### src/rtl/mul_seq_ctrl.sv
// Controller for the accumulate datapath: computes n * m by clearing the sum and
// adding n for m cycles, then captures the datapath bus and hands it out over valid/ready.
module mul_seq_ctrl #(
    parameter int unsigned WIDTH  = 16,
    parameter logic [2:0]  OP_ADD = 3'b000,
    parameter logic [2:0]  OP_AND = 3'b010
) (
    input  logic             clk,
    input  logic             rst_n,
    input  logic             start,
    input  logic [WIDTH-1:0] n_in,
    input  logic [WIDTH-1:0] m_in,
    output logic             busy,
    output logic             out_valid,
    input  logic             out_ready,
    output logic [WIDTH-1:0] product,
    output logic [WIDTH-1:0] n_out,
    output logic             sel_out,
    output logic [2:0]       op_out,
    output logic             eo_out,
    input  logic [WIDTH-1:0] bus_in
);

    typedef enum logic [2:0] {
        S_IDLE,
        S_CLEAR,
        S_ACCUM,
        S_READ,
        S_HOLD
    } state_t;

    state_t           state;
    state_t           state_nxt;
    logic [WIDTH-1:0] count;

    always_ff @(posedge clk or negedge rst_n) begin
        if (!rst_n) begin
            state <= S_IDLE;
        end else begin
            state <= state_nxt;
        end
    end

    // Datapath control is decoded purely from state, so reset forces it asynchronously.
    always_comb begin
        state_nxt = state;
        sel_out   = 1'b0;
        op_out    = OP_ADD;
        eo_out    = 1'b0;
        busy      = 1'b1;
        case (state)
            S_IDLE: begin
                busy = 1'b0;
                if (start) begin
                    state_nxt = S_CLEAR;
                end
            end
            S_CLEAR: begin
                op_out = OP_AND;
                if (count == '0) begin
                    state_nxt = S_READ;
                end else begin
                    state_nxt = S_ACCUM;
                end
            end
            S_ACCUM: begin
                sel_out = 1'b1;
                if (count == WIDTH'(1)) begin
                    state_nxt = S_READ;
                end
            end
            S_READ: begin
                eo_out    = 1'b1;
                state_nxt = S_HOLD;
            end
            S_HOLD: begin
                if (out_valid && out_ready) begin
                    state_nxt = S_IDLE;
                end
            end
            default: begin
                state_nxt = S_IDLE;
            end
        endcase
    end

    // bus_in is only looked at in READ; it may float or be X everywhere else.
    always_ff @(posedge clk or negedge rst_n) begin
        if (!rst_n) begin
            count     <= '0;
            n_out     <= '0;
            product   <= '0;
            out_valid <= 1'b0;
        end else begin
            case (state)
                S_IDLE: begin
                    if (start) begin
                        n_out <= n_in;
                        count <= m_in;
                    end
                end
                S_ACCUM: begin
                    count <= count - WIDTH'(1);
                end
                S_READ: begin
                    product   <= bus_in;
                    out_valid <= 1'b1;
                end
                S_HOLD: begin
                    if (out_valid && out_ready) begin
                        out_valid <= 1'b0;
                    end
                end
                default: begin
                end
            endcase
        end
    end

endmodule
### config.mk
export PLATFORM = ihp-sg13g2
export DESIGN_NAME = mul_seq_ctrl
export DESIGN_NICKNAME = d
export VERILOG_FILES = /design/src/rtl/mul_seq_ctrl.sv
export SDC_FILE = /design/constraint.sdc
export NUM_CORES = 1
export LEC_CHECK = 0
export BUFFER_PORTS_ARGS = -buffer_cell sg13g2_buf_2
export CELL_PAD_IN_SITES_DETAIL_PLACEMENT = 1
export CELL_PAD_IN_SITES_GLOBAL_PLACEMENT = 1
export CORE_MARGIN = 22
export CORE_UTILIZATION = 44
export CTS_BUF_LIST = sg13g2_buf_16
export CTS_CLUSTER_DIAMETER = 200
export CTS_CLUSTER_SIZE = 7
export DETAILED_ROUTE_END_ITERATION = 10
export PLACE_DENSITY = 0.86
export SLEW_MARGIN = 40
export SYNTH_ARGS = -nofsm -noshare
export SYNTH_HDL_FRONTEND = slang
export SYNTH_SLANG_ARGS = --single-unit
### constraint.sdc
create_clock -name clk -period 1.85 [get_ports clk]
set_input_delay 0.37 -clock clk [delete_from_list [all_inputs] [get_ports clk]]
set_output_delay 0.37 -clock clk [all_outputs]
set_load 0.02 [all_outputs]
* Word-level counts from Yosys, hierarchy flattened
Cells that the tools add are included.
** Storage, ports and cells
- Register bits after elaboration :: 52
- Bits of input ports :: 52
- Logic and storage cells :: 36
** Operators by class
- Add/sub/neg operators :: 1
- Equality and inequality tests :: 8
- Muxes and demuxes :: 13
- Reductions and logical operators :: 9
** Operators with widths (number)
- one-hot mux 16 bit (2 select lines) :: 1
- equality test 16 x 1 -> 1 bit, second input constant :: 1
- zero test 16 bit :: 1
- 2-to-1 mux 16 bit :: 1
- subtractor 16 x 1 -> 16 bit, second input constant :: 1
- one-hot mux 3 bit (5 select lines) :: 1
- 2-to-1 mux 3 bit :: 3
- equality test 3 x 2 -> 1 bit, second input constant :: 2
- inequality test 2 bit, second input constant :: 3
- AND reduction 2 bit :: 3
- 2-to-1 mux 1 bit :: 5
- nonzero test 2 bit :: 2
- equality test 3 x 1 -> 1 bit, second input constant :: 1
- equality test 3 bit, second input constant :: 1
- zero test 3 bit :: 1
- AND reduction 3 bit :: 1
- 2-to-1 mux 2 bit :: 1
- one-hot mux 1 bit (2 select lines) :: 1
- logical AND 1 bit :: 1

* Depth between registers and ports, before layout
Gate-level depths: netlist of run 1.
- Depth in word-level cells :: 3
- Mapped depth :: 6

* Worst setup path before layout of run 1
OpenSTA, ideal clock, no wires.
- Path kind :: reg-to-output
- Start :: register state[1]
- End :: output port eo_out
- Arrival time :: 0.806 ns
- Data required time :: 1.480 ns
- Setup slack :: 0.674 ns
- Stages on the path, launching flop included :: 7
- Buffers on the path :: 3
- Cells stage by stage :: dfrbpq_1 > buf_4 > inv_2 > or2_1 > buf_2 > buf_2 > inv_1
** Between the ends
- Longest elaborated chain between the ends :: 2
** RTL lines
- from (decl) :: RTL line 32 : state_t state;
- from (signal assigned) :: RTL line 40 : state <= state_nxt;
- equality test 3 x 2 -> 1 bit :: RTL line 51 : case (state)
- 2-to-1 mux 1 bit :: RTL line 51
- to (decl) :: RTL line 20 : output logic eo_out,
Every way passes these cells.

* Final worst setup path of run 1
- Start :: register state[1]
- End :: output port sel_out
** Between the ends
- Longest elaborated chain between the ends :: 2
** RTL lines
- equality test 3 x 2 -> 1 bit :: RTL line 51
- 2-to-1 mux 1 bit :: RTL line 51
- to (decl) :: RTL line 18 : output logic sel_out,
Every way passes these cells.

==> impl_metrics.py, run 1 <==
metrics = {
    "worst_setup_path": {
        "required_ps": 1480,
        "cp-start-kind": "flip-flop",
        "rrSetupSlack_ps": 400,
        "worst-setup-path-type": "flip-flop to output pin",
        "cp_max_fo": 8,
        "cp_data_arrival_time_ps": 1130,
        "slowest_delay_ps": 230,
        "cpMaxStageDelayCell": "inv_1",
        "path_cells": "buf_1 -> nand2_1 -> inv_1 -> buf_2",
        "worstSetupEndpointType": "output pin",
    },
    "min_path": {
        "hp-class": "flip-flop to flip-flop",
    },
    "synthesis": {
        "synthCells": 249,
        "synth_area_sq_um": 4770,
        "synth-xor-area-share_pct": 0.304,
        "synth.area.mux_share_pct": 13.7,
        "synth_seq_area_share_pct": 53.4,
        "ys_types": 30,
        "yosys.area_share.simple_pct": 18.4,
        "synth_comb_area_leader": "simple AND/OR/NAND/NOR gates",
        "ys_ff_latch": 52,
        "syn_area_per_cell_sq_um": 19.2,
        "yosysWarnings": 1,
        "synth_compound_area_share_pct": 8.74,
    },
    "floorplan": {
        "die_w_microns": 148,
        "taps": 0,
        "dieArea_sq_um": 22000,
        "coreArea_sq_um": 10600,
        "io_pins": 91,
        "start_util_pct": 45.1,
        "num_rows": 27,
        "die_h_microns": 148,
    },
    "detailed_routing": {
        "firstDrtPassIters": 4,
        "wire_per_inst_microns": 35.1,
        "viasPerCell": 6.52,
        "totalWireLength_microns": 12600,
        "route.detailed.drc": 0,
        "drtIter0Drc": 125,
        "num_vias": 2348,
        "ant_nets": 0,
    },
    "clocking": {
        "clkTransAtPathRegs_ps": 20,
        "worstSkewPairLatency_ps": 160,
        "clock_sinks": 52,
        "cts_setup_buffers": 0,
        "cts-htree-levels": 3,
        "root_buffer": "buf_16",
        "ctsResizeCount": 0,
        "cts_buffer_depth": 2,
        "cts_hold_buf": 0,
        "tritoncts": "done",
        "numCtsBuffers": 9,
    },
    "timing": {
        "setup_viol": 0,
        "tns_ps": 0,
        "worst_pin_slew_ps": 423,
        "finalCriticalPeriod_ps": 1500,
        "finalCritPeriodShare_pct": 81.2,
        "rsz0062_at_grt": "no",
        "finalMaxSlewViolations": 0,
        "fmax_mhz": 666,
        "max_slew_margin_pct": 83.1,
        "timing.hold.ws_ps": 315,
        "drv_fanout": 0,
        "hold_viol_final": 0,
        "skew_ps": 3.54,
    },
    "global_route": {
        "first_global_vias": 2450,
        "antenna_found_initial": 0,
        "grt_max_degree": 9,
        "grt_pass1_wl_microns": 18800,
        "gr-total-overflow": 0,
        "grt_use_total_pct": 7.95,
    },
    "cells_and_area": {
        "antenna_cells": 0,
        "syn_to_final_growth_pct": 26.3,
        "fin_nets": 410,
        "drive_gt1_share_pct": 28.3,
        "fin_util_pct": 57.0,
        "final_area_sq_um": 6030,
        "fillers": 689,
    },
    "job": {
        "maxCapViolations": 0,
    },
    "placement": {
        "post_dp_cell_area_sq_um": 5600,
        "io_buffers": 88,
        "gp_congestion": 0.515,
        "dp_hpwl_microns": 9450,
    },
    "power_and_ir_drop": {
        "ir_drop_uv": 6320,
        "pwr_density_cell_nw_per_um2": 913,
        "leakage_nw": 288,
    },
    "status": {
        "outcome": "completed",
    },
}
## final timing paths
path	from	to	depth (start not counted)
max in group asynchronous	rst_n	product[0]	3
worst max-delay path	state[1]	sel_out	4
worst min-delay path	n_out[7]	n_out[7]	1
worst min register to register	n_out[7]	n_out[7]	1
min in group asynchronous	rst_n	count[7]	1
worst max register to register	state[1]	n_out[5]	5
## through the flow
| step | worst slack [ps] | total power, mW | cells |
|---|---|---|---|
| floorplan | 674 | 3.74 | 250 |
| global placement | 436 | 4.32 | 347 |
| detailed placement | 408 | 4.41 | 347 |
| CTS | 341 | 5.53 | 360 |
| global route | 255 | 5.76 | 360 |
| finish | 348 | 5.50 | 360 |
## power by group
part	switching, mW	total (mW)	internal [mW]
registers	0.281	2.59	2.31
clock network	0.335	1.05	0.713
logic	1.04	1.87	0.822
## routing by layer
layer / wire [microns] / global-route usage, %
Metal3: 4690 / 10.3
Metal2: 7620 / 22.8
Metal5: 4 / 0
Metal4: 310 / 0.234
## worst max-delay path, delay by kind of cell (launching register included)
family	cells	cell delay, ps
flops	1	220
buf+inv	3	560
simple gates	1	180
## state kept, by name, summed over array words and instances (netlist names)
register   cells
count         16
n_out         16
state          3
product       16
out_valid      1
## cell type report
cell class / instances / area, sq um / area share (%)
flip-flops and latches: 52 / 2550 / 42.3
clock inverters: 4 / 21.8 / 0.361
repair buffers: 115 / 994 / 16.5
inverters: 14 / 78.0 / 1.29
multi-input cells: 164 / 1960 / 32.6
tie cells: 2 / 14.5 / 0.241
clock buffers: 9 / 408 / 6.77
## synthesized netlist by cell type
cell type | number | share of area, %
buf_8 | 1 | 0.49
and4_1 | 1 | 0.30
mux2_1 | 35 | 13
inv_2 | 1 | 0.15
nand3b_1 | 12 | 3.2
nor2b_1 | 2 | 0.38
nand2_1 | 8 | 1.2
a221oi_1 | 10 | 3.0
or3_1 | 1 | 0.27
nand2b_1 | 4 | 0.76
a22oi_1 | 5 | 1.1
buf_4 | 3 | 0.91
buf_2 | 5 | 0.95
nor4_1 | 4 | 0.91
a21oi_1 | 15 | 2.9
or2_1 | 13 | 2.5
or4_2 | 1 | 0.34
or4_1 | 4 | 1.2
xnor2_1 | 1 | 0.30
nand3_1 | 10 | 1.9
buf_1 | 9 | 1.4
dfrbpq_1 | 52 | 53
nor2_1 | 15 | 2.3
nor4_2 | 2 | 0.91
o21ai_1 | 9 | 1.7
nand4_1 | 3 | 0.68
tielo | 1 | 0.15
mux2_2 | 1 | 0.42
nor3_1 | 8 | 1.5
inv_1 | 13 | 1.5
## logic make-up (layout without fill, tap and decap cells)
| family | Yosys count | after routing |
|---|---|---|
| AOI/OAI and AO/OA | 39 | 39 |
| xor gates and xnor gates | 1 | 1 |
| and+or+nand+nor | 88 | 88 |
| DFF | 52 | 52 |
| muxes | 36 | 36 |
| other | 1 | 2 |
| buffers and inverters | 32 | 142 |
## cell usage in the layout, fill, tap and decap left out, types with 2 or more instances in the layout
| master | Yosys | layout |
|---|---|---|
| nand3b_1 | 12 | 12 |
| a221oi_1 | 10 | 10 |
| a22oi_1 | 5 | 5 |
| buf_1 | 9 | 27 |
| a21oi_1 | 15 | 15 |
| nand3_1 | 10 | 10 |
| tielo | 1 | 2 |
| nand4_1 | 3 | 3 |
| mux2_1 | 35 | 35 |
| or2_1 | 13 | 13 |
| buf_16 | 0 | 9 |
| inv_1 | 13 | 17 |
| dfrbpq_1 | 52 | 52 |
| nor2b_1 | 2 | 2 |
| nor3_1 | 8 | 8 |
| nand2_1 | 8 | 8 |
| buf_2 | 5 | 88 |
| nor4_1 | 4 | 4 |
| o21ai_1 | 9 | 9 |
| nand2b_1 | 4 | 4 |
| nor2_1 | 15 | 15 |
| nor4_2 | 2 | 2 |
| or4_1 | 4 | 4 |
Power figures use the tool's default switching activity.
==> inputs of run 2 (changes only) <==
- ABC_AREA: not set -> 1
- CORE_UTILIZATION: 44 -> 40
- PLACE_DENSITY: 0.86 -> 0.81
- clock period: 1.85 -> 1.4 ns (I/O delays scaled with it)
==> impl_metrics.py, run 2 <==
metrics = {
    "status": {
        "outcome": "completed",
    },
    "synthesis": {
        "ys_ff_latch": 52,
        "yosysWarnings": 1,
        "synth.most_common_cell": "dfrbpq_1",
        "yosysTopAreaCellShare_pct": 57.1,
        "ys_types": 26,
        "syn_area_per_cell_sq_um": 18.7,
        "synth.largest_area_cell": "dfrbpq_1",
        "synth_area_sq_um": 4470,
        "synth_area_leaders": "dfrbpq_1, mux2_1, o21ai_1",
        "synth_seq_area_share_pct": 57.1,
        "synth_common_cells": "dfrbpq_1, mux2_1, nand2_1, o21ai_1, inv_1",
        "synth_top_flop_cell": "dfrbpq_1",
        "synthCells": 239,
    },
    "worst_setup_path": {
        "cp-start-kind": "flip-flop",
        "cp_data_arrival_time_ps": 870,
        "worst-setup-path-type": "flip-flop to output pin",
        "cp_max_fo": 7,
        "slowest_delay_ps": 190,
        "path_cells": "nor2_2 -> nand2_2 -> inv_2 -> buf_1 -> buf_2",
        "cpMaxStageDelayCell": "dfrbpq_1",
        "required_ps": 1120,
        "r2r_cells": 8,
        "worstSetupEndpointType": "output pin",
    },
    "detailed_routing": {
        "firstDrtPassIters": 4,
        "wire_per_inst_microns": 29.1,
        "route.detailed.drc": 0,
        "ant_nets": 0,
        "totalWireLength_microns": 10400,
        "drtIter0Drc": 106,
        "num_vias": 1939,
        "viasPerCell": 5.45,
    },
    "cells_and_area": {
        "antenna_cells": 0,
        "syn_to_final_growth_pct": 29.6,
        "final_common_cell": "buf_2",
        "multi_input_area_sq_um": 1660,
        "largestRegisters": "count (16), n_out (16), product (16)",
        "fillers": 725,
        "fin_nets": 406,
        "stdcell_count": 356,
        "mostFrequentLayoutCells": "buf_2, dfrbpq_1, mux2_1, nand2_1, buf_1",
        "seq_area_sq_um": 2550,
        "drive_gt1_share_pct": 31.7,
    },
    "global_route": {
        "gr-total-overflow": 0,
        "antenna_found_initial": 0,
        "grt_pass1_wl_microns": 15400,
        "grt_use_total_pct": 6.41,
        "first_global_vias": 2153,
        "grt_max_degree": 9,
    },
    "clocking": {
        "ctsResizeCount": 0,
        "clkTransAtPathRegs_ps": 20,
        "cts-htree-levels": 3,
        "root_buffer": "buf_16",
        "worstSkewPairLatency_ps": 160,
        "cts_buffer_depth": 2,
        "numCtsBuffers": 9,
        "cts_setup_buffers": 0,
        "cts_hold_buf": 0,
        "clock_sinks": 52,
        "tritoncts": "done",
    },
    "floorplan": {
        "io_pins": 91,
        "dieArea_sq_um": 22400,
        "num_rows": 27,
        "coreArea_sq_um": 10700,
        "taps": 0,
        "die_h_microns": 150,
        "start_util_pct": 41.6,
        "die_w_microns": 150,
    },
    "placement": {
        "dp_hpwl_microns": 8590,
        "place_inst": 343,
        "io_buffers": 88,
        "gp_congestion": 0.539,
    },
    "timing": {
        "tns_ps": 0,
        "hold_viol_final": 0,
        "finalCritPeriodShare_pct": 82.3,
        "finalCriticalPeriod_ps": 1150,
        "fmax_mhz": 868,
        "rsz0062_at_grt": "no",
        "drv_fanout": 0,
        "skew_ps": 1.80,
        "timing.hold.ws_ps": 289,
        "worst_pin_slew_ps": 304,
        "finalMaxSlewViolations": 0,
        "setup_viol": 0,
        "max_slew_margin_pct": 87.9,
    },
    "job": {
        "maxCapViolations": 0,
    },
    "min_path": {
        "hp-class": "flip-flop to flip-flop",
        "hold_depth": 2,
    },
    "power_and_ir_drop": {
        "pwr_density_cell_nw_per_um2": 1210,
        "leakage_nw": 313,
        "ir_drop_uv": 6190,
    },
}
## run 2: critical path, delay by kind of cell (launching register included)
| kind | cells | cell delay (ps) |
|---|---|---|
| buffers and inverters | 3 | 310 |
| AND/OR/NAND/NOR | 2 | 210 |
| flip-flops | 1 | 190 |
## run 2: kinds of logic (layout without fill, tap and decap cells)
family | Yosys count | count (layout) | synth area share [%]
AOI/OAI and AO/OA | 39 | 39 | 8.16
and+or+nand+nor | 83 | 83 | 16.0
DFF | 52 | 52 | 57.1
buffers and inverters | 32 | 148 | 5.65
muxes | 32 | 32 | 13.0
other | 1 | 2 | 0.163
## run 2: per-stage QoR
step | total power, mW | cell area (sq um) | setup slack (ps) | util, %
final | 6.98 | 5790 | 248 | 53.9
after global routing | 7.34 | 5790 | 116 | 53.9
after CTS | 7.06 | 5790 | 239 | 53.9
after detailed placement | 5.67 | 5360 | 232 | 49.9
after global placement | 5.58 | 5360 | 248 | 49.9
after floorplan | 4.80 | 4470 | 443 | -
## run 2: routing by layer
metal / wire [microns] / track usage (%) / share of wire (%)
Metal5: 0 / 0 / 0
Metal4: 44 / 0 / 0.42
Metal3: 4150 / 9.23 / 40
Metal2: 6170 / 17.4 / 60
## run 2: where the power goes
group	internal, mW	switching [mW]
logic	1.01	1.29
clock network	0.942	0.414
registers	3.05	0.282
## run 2: worst paths after layout
kind	start	slack, ps	to
min in group asynchronous	rst_n	360	product[8]
worst max register to register	count[0]	250	count[15]
worst min-delay path	count[7]	290	count[7]
max in group asynchronous	rst_n	660	count[0]
worst max-delay path	state[2]	250	sel_out
worst min register to register	count[7]	290	count[7]
## run 2: layout make-up
class                           count  share of cell area [%]
Inverter                           21                    2.16
Tie cell                            2                   0.251
Multi-Input combinational cell    154                    28.7
Timing Repair Buffer              114                    17.5
Clock inverter                      4                   0.376
Sequential cell                    52                    44.0
Clock buffer                        9                    7.06
==> inputs of run 3 (changes only) <==
- CORE_UTILIZATION: 40 -> 36
- PLACE_DENSITY: 0.81 -> 0.77
- clock period: 1.4 -> 1 ns (I/O delays scaled with it)
==> impl_metrics.py, run 3 (synthesis results as in run 2) <==
metrics = {
    "placement": {
        "dp_hpwl_microns": 8830,
        "gp_congestion": 0.526,
        "io_buffers": 88,
        "post_dp_cell_area_sq_um": 5570,
        "pre_cts_ws_ps": 2.80,
    },
    "detailed_routing": {
        "ant_nets": 0,
        "totalWireLength_microns": 11100,
        "viasPerCell": 5.54,
        "route.detailed.drc": 0,
        "firstDrtPassIters": 4,
        "num_vias": 2111,
        "drtIter0Drc": 92,
        "wire_per_inst_microns": 29.2,
    },
    "clocking": {
        "worstSkewPairLatency_ps": 160,
        "tritoncts": "done",
        "root_buffer": "buf_16",
        "clock_sinks": 52,
        "cts_buffer_depth": 2,
        "cts_hold_buf": 0,
        "cts-htree-levels": 3,
        "numCtsBuffers": 9,
        "clkTransAtPathRegs_ps": 20,
    },
    "global_route": {
        "first_global_vias": 2281,
        "grt_pass1_wl_microns": 16300,
        "gr-total-overflow": 0,
        "antenna_found_initial": 0,
        "grt_max_degree": 9,
        "grt_use_total_pct": 6.23,
    },
    "power_and_ir_drop": {
        "intPower_mw": 7.46,
        "pwr-share-clk_pct": 18.6,
        "p_seq_share_pct": 44.9,
        "p_sw_mw": 2.98,
        "leakage_nw": 383,
        "pwr_density_cell_nw_per_um2": 1680,
        "combPwrFrac_pct": 36.5,
        "netSwitchingFraction_pct": 28.5,
        "ir_drop_uv": 15100,
    },
    "floorplan": {
        "die_h_microns": 155,
        "dieArea_sq_um": 24100,
        "start_util_pct": 36.7,
        "num_rows": 29,
        "coreArea_sq_um": 12200,
        "taps": 0,
        "io_pins": 91,
        "die_w_microns": 155,
    },
    "cells_and_area": {
        "final_common_cell": "buf_2",
        "mostFrequentLayoutCells": "buf_2, dfrbpq_1, mux2_1, buf_1, o21ai_1",
        "antenna_cells": 0,
        "largestRegisters": "count (16), n_out (16), product (16)",
        "drive_gt1_share_pct": 39.6,
        "fillers": 823,
        "fin_nets": 431,
        "syn_to_final_growth_pct": 39.1,
        "final_area_sq_um": 6210,
        "fin_util_pct": 51.1,
    },
    "min_path": {
        "min_from": "bus_in[10]",
        "hp-class": "primary input to flip-flop",
    },
    "timing": {
        "hold_viol_final": 0,
        "skew_ps": 2.51,
        "finalCritPeriodShare_pct": 99.9,
        "drv_fanout": 0,
        "rsz0062_at_grt": "yes",
        "setup_viol": 0,
        "max_slew_margin_pct": 93.5,
        "fmax_mhz": 1000,
        "finalMaxSlewViolations": 0,
        "worst_pin_slew_ps": 162,
        "finalCriticalPeriod_ps": 999,
        "worst_slack_ps": 1.04,
    },
    "worst_setup_path": {
        "cp-start-kind": "flip-flop",
        "worst-setup-path-type": "flip-flop to flip-flop",
        "critPathBufInv": 0,
        "required_ps": 1040,
        "worstSetupEndpointType": "flip-flop",
        "rrSetupSlack_ps": 1,
        "reg2reg_to": "count[7]",
        "path_cells": "nand2_2 -> nor2_1 -> nand3_1 -> o21ai_1 -> a21oi_1",
        "rr_startpoint": "state[1]",
        "r2r_cells": 5,
        "cp_max_fo": 6,
        "slowest_delay_ps": 270,
        "cpMaxStageDelayCell": "dfrbpq_1",
        "cp_data_arrival_time_ps": 1040,
        "cp_top_family": "simple AND/OR/NAND/NOR gates",
        "cp.depth": 5,
        "crit_start": "state[1]",
        "cp-endpoint": "count[7]",
    },
    "job": {
        "maxCapViolations": 0,
    },
    "status": {
        "outcome": "completed",
    },
}
run 3: cell count changes in the layout (fill, tap and decap cells not counted), moves of 4 or more:
cell	before	now
buf_1	24	32
buf_4	1	6
dfrbpq_2	0	8
buf_2	88	92
nand2_1	24	20
nor2_2	5	9
nor2_1	16	12
buf_8	1	9
dfrbpq_1	52	44
nand2_2	5	9
run 3: routing by layer:
layer	wire (microns)	vias to the layer above	track usage, %
Metal1	-	1120	-
Metal2	6900	979	17.7
Metal3	4170	12	8.39
Metal4	63	0	0
Metal5	0	-	0
run 3: stage by stage:
stage,power (mW),cells,setup TNS (ps),hold WS (ps)
after floorplan,6.72,240,0,259
after global placement,8.08,357,0,282
after detailed placement,8.20,357,0,283
after CTS,10.2,372,0,215
after global routing,11.0,381,-1190,215
final,10.4,381,0,229
run 3: cell type report:
| class | instances | area (sq um) | area share (%) |
|---|---|---|---|
| Clock inverter | 4 | 21.8 | 0.350 |
| Tie cell | 2 | 14.5 | 0.234 |
| Clock buffer | 9 | 408 | 6.57 |
| Sequential cell | 52 | 2560 | 41.2 |
| Inverter | 21 | 142 | 2.28 |
| Multi-Input combinational cell | 154 | 1700 | 27.3 |
| Timing Repair Buffer | 139 | 1370 | 22.0 |
run 3: worst min-delay path by stage:
stage | endpoint | slack [ps] | cells after the start
2_1_floorplan | count[10] | 260 | 2
3_3_place_gp | count[15] | 280 | 2
3_5_place_dp | count[7] | 280 | 2
4_1_cts | product[1] | 210 | 2
5_1_grt | product[1] | 220 | 2
6_report | product[10] | 230 | 2
run 3: worst reg2reg max path, stage by stage (launching register included):
cell and delay, ps:
dfrbpq_1 270, nand2_2 160, nor2_1 170, nand3_1 130, o21ai_1 70, a21oi_1 80
run 3: repair_timing:
item / 4_1_cts / 5_1_grt
endpoints found under the setup margin: 3 / 26
setup buffers: 2 / 10
pin swaps: 1 / 16
gates resized for setup: 4 / 25
run 3: power by group through the flow:
stage / Sequential [mW] / Combinational, mW / Clock, mW
floorplan: 4.95 / 1.77 / 0
global placement: 4.63 / 3.45 / 0
detailed placement: 4.67 / 3.53 / 0
CTS: 4.66 / 3.60 / 1.98
global route: 4.78 / 4.15 / 2.05
finish: 4.69 / 3.81 / 1.94
